## src/rtl/rfphoenix_fwft_fifo_pkg.sv

```systemverilog
// Shared types and helpers for the rfPhoenix queue FIFOs.
package rfPhoenix_fifo_pkg;

    typedef enum logic [0:0] {
        FIFO_REG  = 1'b0,
        FIFO_FWFT = 1'b1
    } fifo_mode_t;

    // Count/pointer width: one extra bit over the index so full and empty differ.
    function automatic int fifo_cw(input int dep);
        return $clog2(dep) + 1;
    endfunction

endpackage

```

## src/rtl/rfphoenix_fwft_fifo_ram.sv

```systemverilog
// DEP x WID distributed RAM: one synchronous write port, one asynchronous read port.
module rfphoenix_fifo_ram
    import rfPhoenix_fifo_pkg::*;
#(
    parameter int WID = 32,
    parameter int DEP = 16,
    parameter int AW  = fifo_cw(DEP) - 1
) (
    input  logic           clk,
    input  logic           we,
    input  logic [AW-1:0]  waddr,
    input  logic [WID-1:0] wdata,
    input  logic [AW-1:0]  raddr,
    output logic [WID-1:0] rdata
);

    logic [WID-1:0] mem_r [DEP];

    // Array write; no reset so the storage maps onto LUT RAM.
    always_ff @(posedge clk) begin
        if (we) begin
            mem_r[waddr] <= wdata;
        end
    end

    assign rdata = mem_r[raddr];

endmodule

```

## src/rtl/rfphoenix_fwft_fifo.sv

```systemverilog
// Synchronous FIFO with selectable show-ahead or registered read, programmable
// thresholds, synchronous flush and sticky overflow/underflow flags.
module rfphoenix_fwft_fifo
    import rfPhoenix_fifo_pkg::*;
#(
    parameter int WID  = 32,
    parameter int DEP  = 16,
    parameter int MODE = 1,
    parameter int CW   = fifo_cw(DEP)
) (
    input  logic           clk,
    input  logic           rst,
    input  logic           flush,
    input  logic           wr,
    input  logic [WID-1:0] di,
    input  logic           rd,
    output logic [WID-1:0] dout,
    output logic           v,
    output logic [CW-1:0]  cnt,
    input  logic [CW-1:0]  af_lvl,
    input  logic [CW-1:0]  ae_lvl,
    output logic           almost_full,
    output logic           almost_empty,
    output logic           full,
    output logic           empty,
    output logic           overflow,
    output logic           underflow,
    input  logic           clr_err
);

    localparam fifo_mode_t    MODE_SEL = (MODE == 1) ? FIFO_FWFT : FIFO_REG;
    localparam int            AW       = CW - 1;
    localparam logic [CW-1:0] PTR_ONE  = {{(CW-1){1'b0}}, 1'b1};

    logic [CW-1:0]  wr_ptr_r, rd_ptr_r, cnt_r;
    logic [CW-1:0]  wr_ptr_nxt_s, rd_ptr_nxt_s;
    logic           overflow_r, underflow_r;
    logic           ovf_nxt_s, unf_nxt_s;
    logic           full_s, empty_s, rd_ok_s, wr_ok_s, ram_we_s;
    logic [WID-1:0] ram_rdata_s;

    assign empty_s  = (cnt_r == {CW{1'b0}});
    assign full_s   = (wr_ptr_r[AW-1:0] == rd_ptr_r[AW-1:0]) && (wr_ptr_r[CW-1] != rd_ptr_r[CW-1]);
    assign rd_ok_s  = rd & ~empty_s;
    // A full FIFO still accepts a write when the head leaves in the same cycle.
    assign wr_ok_s  = wr & (~full_s | rd_ok_s);
    assign ram_we_s = wr_ok_s & ~flush;

    rfphoenix_fifo_ram #(
        .WID (WID),
        .DEP (DEP),
        .AW  (AW)
    ) u_ram (
        .clk   (clk),
        .we    (ram_we_s),
        .waddr (wr_ptr_r[AW-1:0]),
        .wdata (di),
        .raddr (rd_ptr_r[AW-1:0]),
        .rdata (ram_rdata_s)
    );

    // Next pointers and sticky flags; flush overrides every request in its cycle.
    always_comb begin
        wr_ptr_nxt_s = wr_ptr_r;
        rd_ptr_nxt_s = rd_ptr_r;
        ovf_nxt_s    = overflow_r;
        unf_nxt_s    = underflow_r;
        if (flush) begin
            wr_ptr_nxt_s = {CW{1'b0}};
            rd_ptr_nxt_s = {CW{1'b0}};
            ovf_nxt_s    = 1'b0;
            unf_nxt_s    = 1'b0;
        end else begin
            if (wr_ok_s) begin
                wr_ptr_nxt_s = wr_ptr_r + PTR_ONE;
            end else begin
                wr_ptr_nxt_s = wr_ptr_r;
            end
            if (rd_ok_s) begin
                rd_ptr_nxt_s = rd_ptr_r + PTR_ONE;
            end else begin
                rd_ptr_nxt_s = rd_ptr_r;
            end
            // A new error wins over clr_err in the same cycle.
            if (wr & ~wr_ok_s) begin
                ovf_nxt_s = 1'b1;
            end else if (clr_err) begin
                ovf_nxt_s = 1'b0;
            end else begin
                ovf_nxt_s = overflow_r;
            end
            if (rd & ~rd_ok_s) begin
                unf_nxt_s = 1'b1;
            end else if (clr_err) begin
                unf_nxt_s = 1'b0;
            end else begin
                unf_nxt_s = underflow_r;
            end
        end
    end

    // Pointer, count and flag registers.
    always_ff @(posedge clk or negedge rst) begin
        if (!rst) begin
            wr_ptr_r    <= {CW{1'b0}};
            rd_ptr_r    <= {CW{1'b0}};
            cnt_r       <= {CW{1'b0}};
            overflow_r  <= 1'b0;
            underflow_r <= 1'b0;
        end else begin
            wr_ptr_r    <= wr_ptr_nxt_s;
            rd_ptr_r    <= rd_ptr_nxt_s;
            cnt_r       <= wr_ptr_nxt_s - rd_ptr_nxt_s;
            overflow_r  <= ovf_nxt_s;
            underflow_r <= unf_nxt_s;
        end
    end

    generate
        if (MODE_SEL == FIFO_FWFT) begin : g_fwft
            // Head shown directly; forced to zero while empty so stale RAM never leaks out.
            assign dout = empty_s ? {WID{1'b0}} : ram_rdata_s;
            assign v    = ~empty_s;
        end else begin : g_reg
            logic [WID-1:0] dout_r;
            logic           v_r;

            // Registered read port: capture the head on an accepted read.
            always_ff @(posedge clk or negedge rst) begin
                if (!rst) begin
                    dout_r <= {WID{1'b0}};
                    v_r    <= 1'b0;
                end else if (flush) begin
                    dout_r <= dout_r;
                    v_r    <= 1'b0;
                end else begin
                    if (rd_ok_s) begin
                        dout_r <= ram_rdata_s;
                    end
                    v_r <= rd_ok_s;
                end
            end

            assign dout = dout_r;
            assign v    = v_r;
        end
    endgenerate

    assign cnt          = cnt_r;
    assign full         = full_s;
    assign empty        = empty_s;
    assign overflow     = overflow_r;
    assign underflow    = underflow_r;
    assign almost_full  = (cnt_r >= af_lvl);
    assign almost_empty = (cnt_r <= ae_lvl);

endmodule

```

## config.mk

```make
export PLATFORM = ihp-sg13g2
export DESIGN_NAME = rfphoenix_fwft_fifo
export DESIGN_NICKNAME = d
export VERILOG_FILES = /design/src/rtl/rfphoenix_fwft_fifo_pkg.sv /design/src/rtl/rfphoenix_fwft_fifo_ram.sv /design/src/rtl/rfphoenix_fwft_fifo.sv
export SDC_FILE = /design/constraint.sdc
export NUM_CORES = 1
export LEC_CHECK = 0
export ABC_AREA = 1
export BUFFER_PORTS_ARGS = -buffer_cell sg13g2_buf_2
export CORE_UTILIZATION = 56
export CTS_CLUSTER_DIAMETER = 120
export DETAILED_ROUTE_END_ITERATION = 12
export PLACE_DENSITY = 0.8
export RECOVER_POWER = 100
export SLEW_MARGIN = 10
export SYNTH_ARGS = -nofsm -noshare
export SYNTH_HDL_FRONTEND = slang
export SYNTH_SLANG_ARGS = --single-unit
```

## constraint.sdc

```tcl
create_clock -name clk -period 2.9 [get_ports clk]
set_input_delay 0.58 -clock clk [delete_from_list [all_inputs] [get_ports clk]]
set_output_delay 0.58 -clock clk [all_outputs]
set_load 0.01 [all_outputs]
```

## ihp-sg13g2_excerpts/config.mk

```make
# Some lines of ihp-sg13g2/config.mk
# A value set with ?= is a default, which the design's own settings replace.
export DONT_USE_CELLS += \
sg13g2_lgcp_1 \
sg13g2_sighold \
sg13g2_slgcp_1 \
sg13g2_dfrbp_2
export CORE_MARGIN ?= 17.5
export PLACE_DENSITY ?= 0.65
export MIN_ROUTING_LAYER    ?= Metal2
export MAX_ROUTING_LAYER    ?= Metal5
```

## ihp-sg13g2_excerpts/tech.lef

```lef
# Some lines of ihp-sg13g2/lef/sg13g2_tech.lef
LAYER Metal1
  TYPE ROUTING ;
  DIRECTION HORIZONTAL ;
  PITCH 0.42 ;
  WIDTH 0.16 ;
END Metal1
LAYER Metal2
  TYPE ROUTING ;
  DIRECTION VERTICAL ;
  PITCH 0.48 ;
  WIDTH 0.20 ;
END Metal2
LAYER Metal3
  TYPE ROUTING ;
  DIRECTION HORIZONTAL ;
  PITCH 0.42 ;
  WIDTH 0.20 ;
END Metal3
LAYER Metal4
  TYPE ROUTING ;
  DIRECTION VERTICAL ;
  PITCH 0.48 ;
  WIDTH 0.20 ;
END Metal4
LAYER Metal5
  TYPE ROUTING ;
  DIRECTION HORIZONTAL ;
  PITCH 0.42 ;
  WIDTH 0.20 ;
END Metal5
# Some lines of ihp-sg13g2/lef/sg13g2_stdcell.lef
SITE CoreSite
  CLASS CORE ;
  SIZE 0.48 BY 3.78 ;
END CoreSite
```

## ihp-sg13g2_excerpts/setRC.tcl

```tcl
# Some lines of ihp-sg13g2/setRC.tcl
# kohm/um and pF/um, for estimates until the routed wires are extracted.
set_layer_rc -layer Metal2 -resistance 2.53519E-03 -capacitance 1.69121E-04
set_layer_rc -layer Metal3 -resistance 1.54329E-03 -capacitance 1.82832E-04
set_layer_rc -layer Metal4 -resistance 6.31424E-04 -capacitance 1.66454E-04
set_layer_rc -layer Metal5 -resistance 6.84051E-04 -capacitance 8.57431E-05
set_wire_rc -signal -resistance 2.07259E-03 -capacitance 1.73072E-04
set_wire_rc -clock -resistance 2.48603E-03 -capacitance 1.44812E-04
```

## ihp-sg13g2_excerpts/cells.lib

```liberty
/* Excerpt of the cell library that the flow read, with its values unchanged. Cells: for some kinds
   of gate, the type with the most total area after synthesis of run 1. It also covers part of the
   worst setup path after layout of run 1. Some of that path's arcs have their delay table, with
   only the index points near the path's slews and loads. Of an arc's conditions, only those that
   set its delay on the path are kept. Everything else is left out. */
/* ihp-sg13g2/lib/sg13g2_stdcell_typ_1p20V_25C.lib */
library (sg13g2_stdcell_typ_1p20V_25C) {
  delay_model : table_lookup;
  capacitive_load_unit (1,pf);
  leakage_power_unit : "1pW";
  time_unit : "1ns";
  voltage_unit : "1V";
  input_threshold_pct_fall : 50;
  input_threshold_pct_rise : 50;
  nom_temperature : 25;
  nom_voltage : 1.2;
  output_threshold_pct_fall : 50;
  output_threshold_pct_rise : 50;
  slew_lower_threshold_pct_fall : 20;
  slew_lower_threshold_pct_rise : 20;
  slew_upper_threshold_pct_fall : 80;
  slew_upper_threshold_pct_rise : 80;
  operating_conditions (sg13g2_stdcell_typ_1p20V_25C) {
    process : 1;
    temperature : 25;
    voltage : 1.2;
  }
  lu_table_template (TIMING_DELAY_7x7ds1) {
    variable_1 : input_net_transition;
    variable_2 : total_output_net_capacitance;
  }
  cell (sg13g2_a21oi_1) {
    area : 9.072;
    pin (Y) {
      direction : "output";
      function : "!((A1*A2)+B1)";
      max_capacitance : 0.3;
      timing () {
        related_pin : "A1";
        timing_sense : negative_unate;
        timing_type : combinational;
        cell_fall (TIMING_DELAY_7x7ds1) {
          index_1 ("0.0186, 0.0966, 0.174");
          index_2 ("0.001, 0.0234, 0.039");
          values ( \
            "0.0394872, 0.134277, 0.198303", \
            "0.0686326, 0.176287, 0.240891", \
            "0.0868663, 0.213236, 0.281434" \
          );
        }
      }
    }
    pin (A1) {
      direction : "input";
      capacitance : 0.00301392;
      rise_capacitance : 0.00298592;
      fall_capacitance : 0.00304192;
    }
    pin (A2) {
      direction : "input";
      capacitance : 0.00304949;
      rise_capacitance : 0.00309582;
      fall_capacitance : 0.00300316;
    }
    pin (B1) {
      direction : "input";
      capacitance : 0.00287829;
      rise_capacitance : 0.0029488;
      fall_capacitance : 0.00280779;
    }
  }
  cell (sg13g2_and3_1) {
    area : 12.7008;
    pin (X) {
      direction : "output";
      function : "(A*B*C)";
      max_capacitance : 0.3;
      timing () {
        related_pin : "A";
        timing_sense : positive_unate;
        timing_type : combinational;
        cell_rise (TIMING_DELAY_7x7ds1) {
          index_1 ("0.0186, 0.0966");
          index_2 ("0.001, 0.0234");
          values ( \
            "0.0899004, 0.165508", \
            "0.1217, 0.197818" \
          );
        }
      }
    }
    pin (A) {
      direction : "input";
      capacitance : 0.00253572;
      rise_capacitance : 0.0025286;
      fall_capacitance : 0.00254283;
    }
    pin (B) {
      direction : "input";
      capacitance : 0.00251441;
      rise_capacitance : 0.00255653;
      fall_capacitance : 0.00247229;
    }
    pin (C) {
      direction : "input";
      capacitance : 0.00252248;
      rise_capacitance : 0.00257661;
      fall_capacitance : 0.00246835;
    }
  }
  cell (sg13g2_buf_2) {
    area : 9.072;
    pin (X) {
      direction : "output";
      function : "A";
      max_capacitance : 0.6;
      timing () {
        related_pin : "A";
        timing_sense : positive_unate;
        timing_type : combinational;
        cell_rise (TIMING_DELAY_7x7ds1) {
          index_1 ("0.0186, 0.0966, 0.174");
          index_2 ("0.001, 0.0468");
          values ( \
            "0.0560683, 0.126202", \
            "0.0935084, 0.164723", \
            "0.117733, 0.190429" \
          );
        }
      }
    }
    pin (A) {
      direction : "input";
      capacitance : 0.00261926;
      rise_capacitance : 0.002663;
      fall_capacitance : 0.00257552;
    }
  }
  cell (sg13g2_dfrbpq_1) {
    area : 48.9888;
    cell_leakage_power : 510.516;
    pin (Q) {
      direction : "output";
      function : "IQ";
      max_capacitance : 0.3;
      timing () {
        related_pin : "CLK";
        timing_sense : non_unate;
        timing_type : rising_edge;
        cell_rise (TIMING_DELAY_7x7ds1) {
          index_1 ("0.0186, 0.0966");
          index_2 ("0.001, 0.0234, 0.039");
          values ( \
            "0.156312, 0.221556, 0.264872", \
            "0.193883, 0.259702, 0.303134" \
          );
        }
      }
    }
    pin (CLK) {
      direction : "input";
      capacitance : 0.00276968;
      rise_capacitance : 0.00296935;
      fall_capacitance : 0.00253673;
    }
    pin (D) {
      direction : "input";
      capacitance : 0.00141962;
      rise_capacitance : 0.00140953;
      fall_capacitance : 0.00142972;
    }
    pin (RESET_B) {
      direction : "input";
      capacitance : 0.00508666;
      rise_capacitance : 0.00509659;
      fall_capacitance : 0.00507838;
    }
    ff (IQ,IQN) {
      clear : "RESET_B'";
      clocked_on : "CLK";
      next_state : "D";
    }
  }
  cell (sg13g2_nand2_1) {
    area : 7.2576;
    cell_leakage_power : 81.2456;
    pin (Y) {
      direction : "output";
      function : "!(A*B)";
      max_capacitance : 0.3;
    }
    pin (A) {
      direction : "input";
      capacitance : 0.00288593;
      rise_capacitance : 0.00292764;
      fall_capacitance : 0.00284422;
    }
    pin (B) {
      direction : "input";
      capacitance : 0.00297812;
      rise_capacitance : 0.00309603;
      fall_capacitance : 0.0028602;
    }
  }
  cell (sg13g2_nand3_1) {
    area : 9.072;
    pin (Y) {
      direction : "output";
      function : "!(A*B*C)";
      max_capacitance : 0.3;
      timing () {
        related_pin : "B";
        timing_sense : negative_unate;
        timing_type : combinational;
        cell_fall (TIMING_DELAY_7x7ds1) {
          index_1 ("0.0186, 0.0966");
          index_2 ("0.001, 0.0234");
          values ( \
            "0.0533148, 0.188643", \
            "0.0793009, 0.223065" \
          );
        }
      }
    }
    pin (A) {
      direction : "input";
      capacitance : 0.00287977;
      rise_capacitance : 0.00291574;
      fall_capacitance : 0.0028438;
    }
    pin (B) {
      direction : "input";
      capacitance : 0.00300949;
      rise_capacitance : 0.00311491;
      fall_capacitance : 0.00290407;
    }
    pin (C) {
      direction : "input";
      capacitance : 0.00297917;
      rise_capacitance : 0.00310025;
      fall_capacitance : 0.00285809;
    }
  }
  cell (sg13g2_o21ai_1) {
    area : 9.072;
    cell_leakage_power : 126.64;
    pin (Y) {
      direction : "output";
      function : "!((A1+A2)*B1)";
      max_capacitance : 0.3;
      timing () {
        related_pin : "B1";
        timing_sense : negative_unate;
        timing_type : combinational;
        when : "(!A1 * A2)";
        cell_rise (TIMING_DELAY_7x7ds1) {
          index_1 ("0.0186, 0.0966");
          index_2 ("0.001, 0.0234");
          values ( \
            "0.0262113, 0.103863", \
            "0.049992, 0.147256" \
          );
        }
      }
    }
    pin (A1) {
      direction : "input";
      capacitance : 0.00337155;
      rise_capacitance : 0.00346418;
      fall_capacitance : 0.00327892;
    }
    pin (A2) {
      direction : "input";
      capacitance : 0.0033406;
      rise_capacitance : 0.00352754;
      fall_capacitance : 0.00315366;
    }
    pin (B1) {
      direction : "input";
      capacitance : 0.00320963;
      rise_capacitance : 0.00329962;
      fall_capacitance : 0.00311964;
    }
  }
}
```

# Use of the excerpt's cells after synthesis of run 1

Cells by type:

| cell             | count | area of all instances (sq um) |
|---|---|---|
| dfrbpq_1         | 529   | 25,915.1 |
| o21ai_1          | 777   | 7,048.9 |
| nand2_1          | 548   | 3,977.2 |
| a21oi_1          | 284   | 2,576.4 |
| nand3_1          | 126   | 1,143.1 |
| buf_2            | 116   | 1,052.4 |
| and3_1           | 8     | 101.6 |
| other types (21) | 525   | 4,185.7 |
| all cells        | 2,913 | 46,000.3 |

# Slew, load and delay along the final worst setup path of run 1

Extracted parasitics: loads include the wires, and delays are computed at the effective capacitance, not at the whole load.

Kind: register -> output
Clock arrival at the launching flip-flop: 0.3214 ns

Arc by arc:

| cell     | arc      | edges        | input wire delay (ns) | slew at the input (ns) | fanout | load (pF) | cell delay (ns) | arrival at the output (ns) |
|---|---|---|---|---|---|---|---|---|
| dfrbpq_1 | CLK to Q | rise to rise | 0.0000                | 0.0240                 | 7      | 0.0357    | 0.2582          | 0.5796 |
| buf_1    | A to X   | rise to rise | 0.0001                | 0.1501                 | 6      | 0.0318    | 0.1874          | 0.7671 |
| buf_1    | A to X   | rise to rise | 0.0006                | 0.1359                 | 8      | 0.0334    | 0.1877          | 0.9555 |
| buf_1    | A to X   | rise to rise | 0.0007                | 0.1420                 | 8      | 0.0426    | 0.2151          | 1.1712 |
| buf_1    | A to X   | rise to rise | 0.0008                | 0.1789                 | 5      | 0.0331    | 0.1985          | 1.3705 |
| buf_1    | A to X   | rise to rise | 0.0008                | 0.1412                 | 8      | 0.0370    | 0.1993          | 1.5707 |
| a21oi_1  | A1 to Y  | rise to fall | 0.0005                | 0.1564                 | 1      | 0.0058    | 0.1089          | 1.6800 |
| o21ai_1  | B1 to Y  | fall to rise | 0.0001                | 0.0745                 | 1      | 0.0056    | 0.0622          | 1.7424 |
| nand3_1  | B to Y   | rise to fall | 0.0000                | 0.0965                 | 1      | 0.0050    | 0.1047          | 1.8471 |
| nand3_1  | A to Y   | fall to rise | 0.0000                | 0.0791                 | 1      | 0.0034    | 0.0524          | 1.8995 |
| and3_1   | A to X   | rise to rise | 0.0000                | 0.0630                 | 1      | 0.0073    | 0.1293          | 2.0289 |
| buf_2    | A to X   | rise to rise | 0.0001                | 0.0506                 | 1      | 0.0142    | 0.0917          | 2.1207 |

Data arrival time: 2.1210 ns
Data required time: 2.3200 ns
Slack: 0.1990 ns

==> impl_metrics.toml, run 1 <==
[clock_network]
cts_root_buf = "buf_16"
post-cts-setup-buffer-count = 0
clk_pin_slew_ns = 0.02
holdBufCountCts = 0
cts_tree = "done"
insertion_delay_ns = 0.33
clock-sinks = 529
numCtsBuffers = 84
clockBufferDepth = 3
htreeDepth = 4

[min_path]
min-delay-start = "u_ram.mem_r[5][12]"
whs_endpoint = "u_ram.mem_r[5][12]"
holdPathStages = 2
hold_path.class = "reg2reg"

[setup_path]
reg2reg_depth = 14
cp_top_family = "buffers and inverters"
critPathSlowestCell = "dfrbpq_1"
cp_max_fo = 8
worst-setup-path-type = "reg2out"
critical-path-max-stage-delay_ns = 0.26
reg2reg_setup_slack_ns = 0.27
cp.arrival_ns = 2.12
r2r-end = "cnt[4]"
setup.worst_path.start_class = "flip-flop"
path_cells = "buf_1, buf_1, buf_1, buf_1, buf_1, a21oi_1, o21ai_1, nand3_1, nand3_1, and3_1, buf_2"
path_buf_inv = 6
crit_required_ns = 2.32
timing.rr.start = "cnt[2]"
crit_top_cell = "buf_1"
critPathCaptureType = "primary output"

[floorplanning]
design.portCount = 92
die_y_um = 322
core_mm2 = 0.0811
initial_core_util = 0.567
die_w_um = 322
tap_cells = 0
rows = 75
dieArea_mm2 = 0.103

[place]
dpl_cell_area_mm2 = 0.0514
place_hpwl_um = 72400
io_buffers = 91
place.gp.congestion = 0.483

[sta]
max_slew_margin = 0.781
hold_viol_final = 0
tightest_slew_ns = 0.550
fmax_mhz = 370
finalCritPeriodShare = 0.931
setup_violations = 0
setup_tns_ns = 0
rsz0062_at_grt = "false"
drv_slew = 0
drv_fanout = 1
fin_crit_ns = 2.70
fin_skew_ns = 0.00709

[pwr]
p_leak_uw = 1.94
cellPowerDensity_mw_per_mm2 = 362
power_uw = 20100
irDropWorstVdd_uv = 15700

[synthesis]
synth_area_per_cell_um2 = 15.8
synth_cell_types = 28
ys_ff_latch = 529
seq_area_frac_synth = 0.563
ys.warnings.count = 1
syn_inst = 2913
netlist_area_mm2 = 0.0460

[detailed_routing]
drt-pass1-iter-count = 5
dr_wl_metal4_um = 6050
dr_total_vias = 22900
first_iter_violations = 1401
wl_metal2_um = 50200
drc = 0
wirelength_um = 99500
antenna_left = 0
wl_metal3_um = 43200
detail_route.vias_per_cell = 6.10
wl_per_cell_um = 26.5

[global_routing]
grt_pass1_vias = 22400
grt_use_total = 0.124
grt_antenna_before_repair = 0
grt_pass1_wl_um = 154000
grt_overflow = 0
grt_max_degree = 17

[outcome]
violations = "fanout limit"
status = "finished, violations left"

[cells_and_area]
area_growth_pct = 20.7
fill_cells = 3797
drive_gt1_frac = 0.0439
n_antenna_cell = 0
fin_area_mm2 = 0.0555
nNetsFinal = 3790

[job]
drv_cap = 0
placed cells by master, fill, tap and decap left out, types with 4 or more instances in the layout:
cell type and n:
buf_2 57, xnor2_1 8, dfrbpq_1 529, nand2_1 553, tiehi 512, a21oi_1 284, inv_1 236, and3_1 8
a22oi_1 4, a21o_1 80, o21ai_1 777, buf_1 441, nand2_2 4, nor3_1 6, buf_16 98, nand3_1 126
nor2_1 12, nor2b_1 5
final cells by class:
cell class	instances	area [um2]	area share
clock buffers	98	4450	0.0801
clock inverters	1	5.44	0.0000980
inverters	239	1310	0.0236
multi-input cells	1878	16400	0.296
flip-flops and latches	529	25900	0.467
tie cells	512	3720	0.0669
repair buffers	498	3720	0.0670
cells by family after synthesis:
| group | count (synthesis) | share of synthesized area |
|---|---|---|
| XOR/XNOR | 11 | 0.00347 |
| AO/OA/AOI/OAI | 1145 | 0.232 |
| buffers and inverters | 505 | 0.0779 |
| other | 1 | 0.000158 |
| flip-flops | 529 | 0.563 |
| AND/OR/NAND/NOR | 722 | 0.123 |
repair_timing:
item	CTS	global route
hold endpoints to repair	0	0
resized for setup	0	4
setup endpoints to repair	0	6
layer usage:
metal   GRT usage  part of all wire
Metal5          0          0.000090
Metal3      0.193              0.43
Metal2      0.309              0.51
Metal4    0.00614             0.061
per-stage QoR:
step	util	hold WS [ns]	cells	worst slack, ns
6_report	0.685	0.286	3755	0.199
5_1_grt	0.685	0.299	3755	0.0126
4_1_cts	0.688	0.289	3755	0.0404
3_5_place_dp	0.633	0.282	3656	0.424
3_3_place_gp	0.633	0.277	3656	0.468
2_1_floorplan	-	0.268	3424	1.24
tightest hold or removal path: cells and delay by family, from the launching register on:
kind            cells  cell delay (ns)
compound gates      1             0.04
flops               1             0.17
simple gates        1             0.04
how the worst max path moves through the flow:
stage / startpoint / end / slack, ns / cells after the start
floorplan: flush / cnt[4] / 1.24 / 12
global placement: cnt[2] / dout[11] / 0.47 / 6
detailed placement: cnt[2] / dout[11] / 0.42 / 6
CTS: cnt[2] / dout[11] / 0.04 / 6
global route: rd_ptr_r[2] / dout[18] / 0.01 / 11
finish: rd_ptr_r[2] / dout[9] / 0.20 / 11
flip-flops by register name, summed over array words and instances (netlist names):
signal,flops
wr_ptr_r,5
cnt,5
overflow,1
rd_ptr_r,5
u_ram.mem_r,512
underflow,1
power by group:
| group | switching [uW] | total, uW | internal (uW) |
|---|---|---|---|
| clock network | 2300 | 7200 | 4900 |
| registers | 224 | 10900 | 10700 |
| logic | 1300 | 1990 | 682 |
| total | 3830 | 20100 | 16200 |
cell usage after synthesis:
cell type | count | share of area
a21o_1 | 80 | 0.022
a21oi_1 | 284 | 0.056
a22oi_1 | 4 | 0.00094
and2_1 | 1 | 0.00020
and3_1 | 8 | 0.0022
buf_1 | 139 | 0.022
buf_2 | 116 | 0.023
buf_4 | 5 | 0.0016
buf_8 | 6 | 0.0031
dfrbpq_1 | 529 | 0.56
inv_1 | 236 | 0.028
inv_2 | 2 | 0.00032
inv_4 | 1 | 0.00024
nand2_1 | 548 | 0.086
nand2_2 | 9 | 0.0021
nand2b_1 | 3 | 0.00059
nand3_1 | 126 | 0.025
nand3b_1 | 1 | 0.00028
nand4_1 | 1 | 0.00024
nor2_1 | 10 | 0.0016
nor2_2 | 3 | 0.00071
nor2b_1 | 3 | 0.00059
nor2b_2 | 3 | 0.00083
nor3_2 | 6 | 0.0021
o21ai_1 | 777 | 0.15
tiehi | 1 | 0.00016
xnor2_1 | 8 | 0.0025
xor2_1 | 3 | 0.00095
(Power assumes the default switching activity.)
==> run 2, diff against run 1 <==
--- a/config.mk
+++ b/config.mk
@@ -15,4 +15,5 @@
 export SLEW_MARGIN = 10
 export SYNTH_ARGS = -nofsm -noshare
 export SYNTH_HDL_FRONTEND = slang
+export SYNTH_HIERARCHICAL = 1
 export SYNTH_SLANG_ARGS = --single-unit
==> constraint.sdc (replaced) <==
create_clock -name clk -period 3.22 [get_ports clk]
set_input_delay 0.644 -clock clk [delete_from_list [all_inputs] [get_ports clk]]
set_output_delay 0.644 -clock clk [all_outputs]
set_load 0.01 [all_outputs]
==> run 2 against run 1 <==
  * Sequential cell count unchanged
  * Register-to-register slack better by 0.37 ns
  * Final cell count up 7.6%
  * Sequential power fell by 11%
  * Combinational power is 6% lower
  * Worst setup slack improved by 0.12 ns
  * The run still ends with fanout limit unresolved
  * Sequential share of layout area is 1.3 points lower
  * First-iteration DRC count is 4.5% lower
  * Clock power decreased by 9.6%
  * Largest power group unchanged
  * Wire length rose by 0.51%
==> impl_metrics.toml, run 2 <==
[pwr]
comb_power_share = 0.104
power_uw = 18100
swShare = 0.190
irDropWorstVdd_uv = 11000
p_int_uw = 14700
cellPowerDensity_mw_per_mm2 = 317
p_leak_uw = 2.37
p_sw_uw = 3450
p_clk_frac = 0.359
pwr-share-seq = 0.537

[setup_path]
path_cells = "buf_1, buf_1, buf_1, buf_1, buf_1, buf_1, nand2_1, nand3_1, nand3_1, nand2_1, nand2_1, nand2_1, nor2b_1, buf_1"
setup.worst_path.start_class = "flip-flop"
cp_max_fo = 8
crit_required_ns = 2.58
cp_top_family = "buffers and inverters"
crit_top_cell = "buf_1"
cp.arrival_ns = 2.25
path_buf_inv = 7
critPathCaptureType = "primary output"
critPathSlowestCell = "dfrbpq_1"
critical-path-max-stage-delay_ns = 0.21
worst-setup-path-type = "reg2out"

[place]
place_hpwl_um = 74300
place.gp.congestion = 0.513
preCtsSetupSlack_ns = 0.670
io_buffers = 91

[sta]
max_slew_margin = 0.726
finalCritPeriodShare = 0.900
drv_fanout = 1
fin_skew_ns = 0.0104
tightest_slew_ns = 0.687
hold_viol_final = 0
setup_tns_ns = 0
drv_slew = 0
rsz0062_at_grt = "false"
setup_violations = 0
fmax_mhz = 345
fin_crit_ns = 2.90
setup_ws_ns = 0.323

[synthesis]
ys_ff_latch = 529
synth_cell_types = 30
synth_area_per_cell_um2 = 15.9
syn_inst = 3224
netlist_area_mm2 = 0.0513
post-synth-top-count-cell = "nand2_1"
synth_flop_cell = "dfrbpq_1"
yosysTopAreaCell = "dfrbpq_1"
ys.warnings.count = 4
synth_top_area_share = 0.505
synth_common_cells = "nand2_1, dfrbpq_1, o21ai_1"
synth_area_leaders = "dfrbpq_1, nand2_1, o21ai_1"
seq_area_frac_synth = 0.505

[floorplanning]
die_w_um = 338
tap_cells = 0
rows = 79
dieArea_mm2 = 0.114
design.portCount = 92
core_mm2 = 0.0903
initial_core_util = 0.568
die_y_um = 338

[clock_network]
insertion_delay_ns = 0.33
cts_root_buf = "buf_16"
postCtsResizedCells = 0
clockBufferDepth = 3
numCtsBuffers = 84
cts_tree = "done"
clk_pin_slew_ns = 0.02
clock-sinks = 529
htreeDepth = 4
holdBufCountCts = 0
post-cts-setup-buffer-count = 0

[cells_and_area]
drive_gt1_frac = 0.0401
nNetsFinal = 4075
largest_reg_flops = 512
area_growth_pct = 11.4
n_antenna_cell = 0
fill_cells = 4641
largest-register = "u_ram/mem_r"
utilization = 0.633
register_area_mm2 = 0.0259
multiInputGateArea_mm2 = 0.0184
final_common_cell = "nand2_1"
layout_common_cells = "nand2_1, dfrbpq_1, tiehi"

[outcome]
violations = "fanout limit"
status = "finished, violations left"

[detailed_routing]
antenna_left = 0
detail_route.vias_per_cell = 5.71
drc = 0
first_iter_violations = 1338
drt-pass1-iter-count = 4
dr_total_vias = 23100
wirelength_um = 100000
wl_per_cell_um = 24.7

[global_routing]
grt_pass1_wl_um = 155000
grt_pass1_vias = 22900
grt_max_degree = 17
grt_overflow = 0
grt_use_total = 0.113
grt_antenna_before_repair = 0

[job]
drv_cap = 0

[min_path]
hold_path.class = "reg2reg"
[run 2: cell count changes in the layout (fill, tap and decap cells not counted), moves of 125 or more]
cell,before,now
nand2b_1,3,192
nand3_1,126,346
nand2_1,553,864
nor2_1,12,137
a21oi_1,284,115
o21ai_1,777,472
[run 2: area by class of cell]
cell class	instances	area share
Inverter	226	0.0218
Timing Repair Buffer	464	0.0605
Sequential cell	529	0.453
Multi-Input combinational cell	2210	0.321
Clock buffer	98	0.0778
Clock inverter	1	0.0000952
Tie cell	512	0.0650
[run 2: worst paths after layout]
kind / start / end / slack [ns] / cells after the start
worst max register to register: rd_ptr_r[2] / u_ram/mem_r[5][8] / 0.64 / 13
worst min-delay path: u_ram/mem_r[4][21] / u_ram/mem_r[4][21] / 0.28 / 2
max in group asynchronous: rst / rd_ptr_r[1] / 2.08 / 3
worst min register to register: u_ram/mem_r[4][21] / u_ram/mem_r[4][21] / 0.28 / 2
min in group asynchronous: rst / underflow / 0.64 / 1
worst max-delay path: rd_ptr_r[2] / dout[13] / 0.32 / 14
[run 2: logic make-up (layout without fill, tap and decap cells)]
logic type | after synthesis | count (layout) | share of synthesized area
simple gates | 1606 | 1606 | 0.251
xor+xnor | 11 | 11 | 0.00311
flops | 529 | 529 | 0.505
other cells | 1 | 512 | 0.000141
buf+inv | 484 | 789 | 0.135
compound gates | 593 | 593 | 0.105
[run 2: stage by stage]
stage                     cell area, um2  hold WS, ns  instances
after global routing               57200        0.292       4040
after detailed placement           52900        0.279       3941
final                              57200        0.283       4040
after CTS                          57300        0.286       4040
after floorplan                    55000        0.264       3735
after global placement             52900        0.274       3941
[run 2: power by group through the flow]
stage                     Clock [uW]  Sequential [uW]  Combinational (uW)
after CTS                       6510             9740                1920
final                           6510             9740                1880
after floorplan                    0             9740                1400
after global placement             0             9790                1850
after global routing            6750             9770                2110
after detailed placement           0             9800                1890
[run 2: routing by layer]
metal   up-vias  track usage  wire length [um]
Metal1    11900            -                 -
Metal2    10600        0.275             51500
Metal4        8      0.00248              4000
Metal5        -            0                48
Metal3      631        0.184             44400
[run 2: worst min-delay path, cell delays in order, from the launching register on]
cell and delay (ns):
dfrbpq_1 0.17, nand2_1 0.04, o21ai_1 0.04
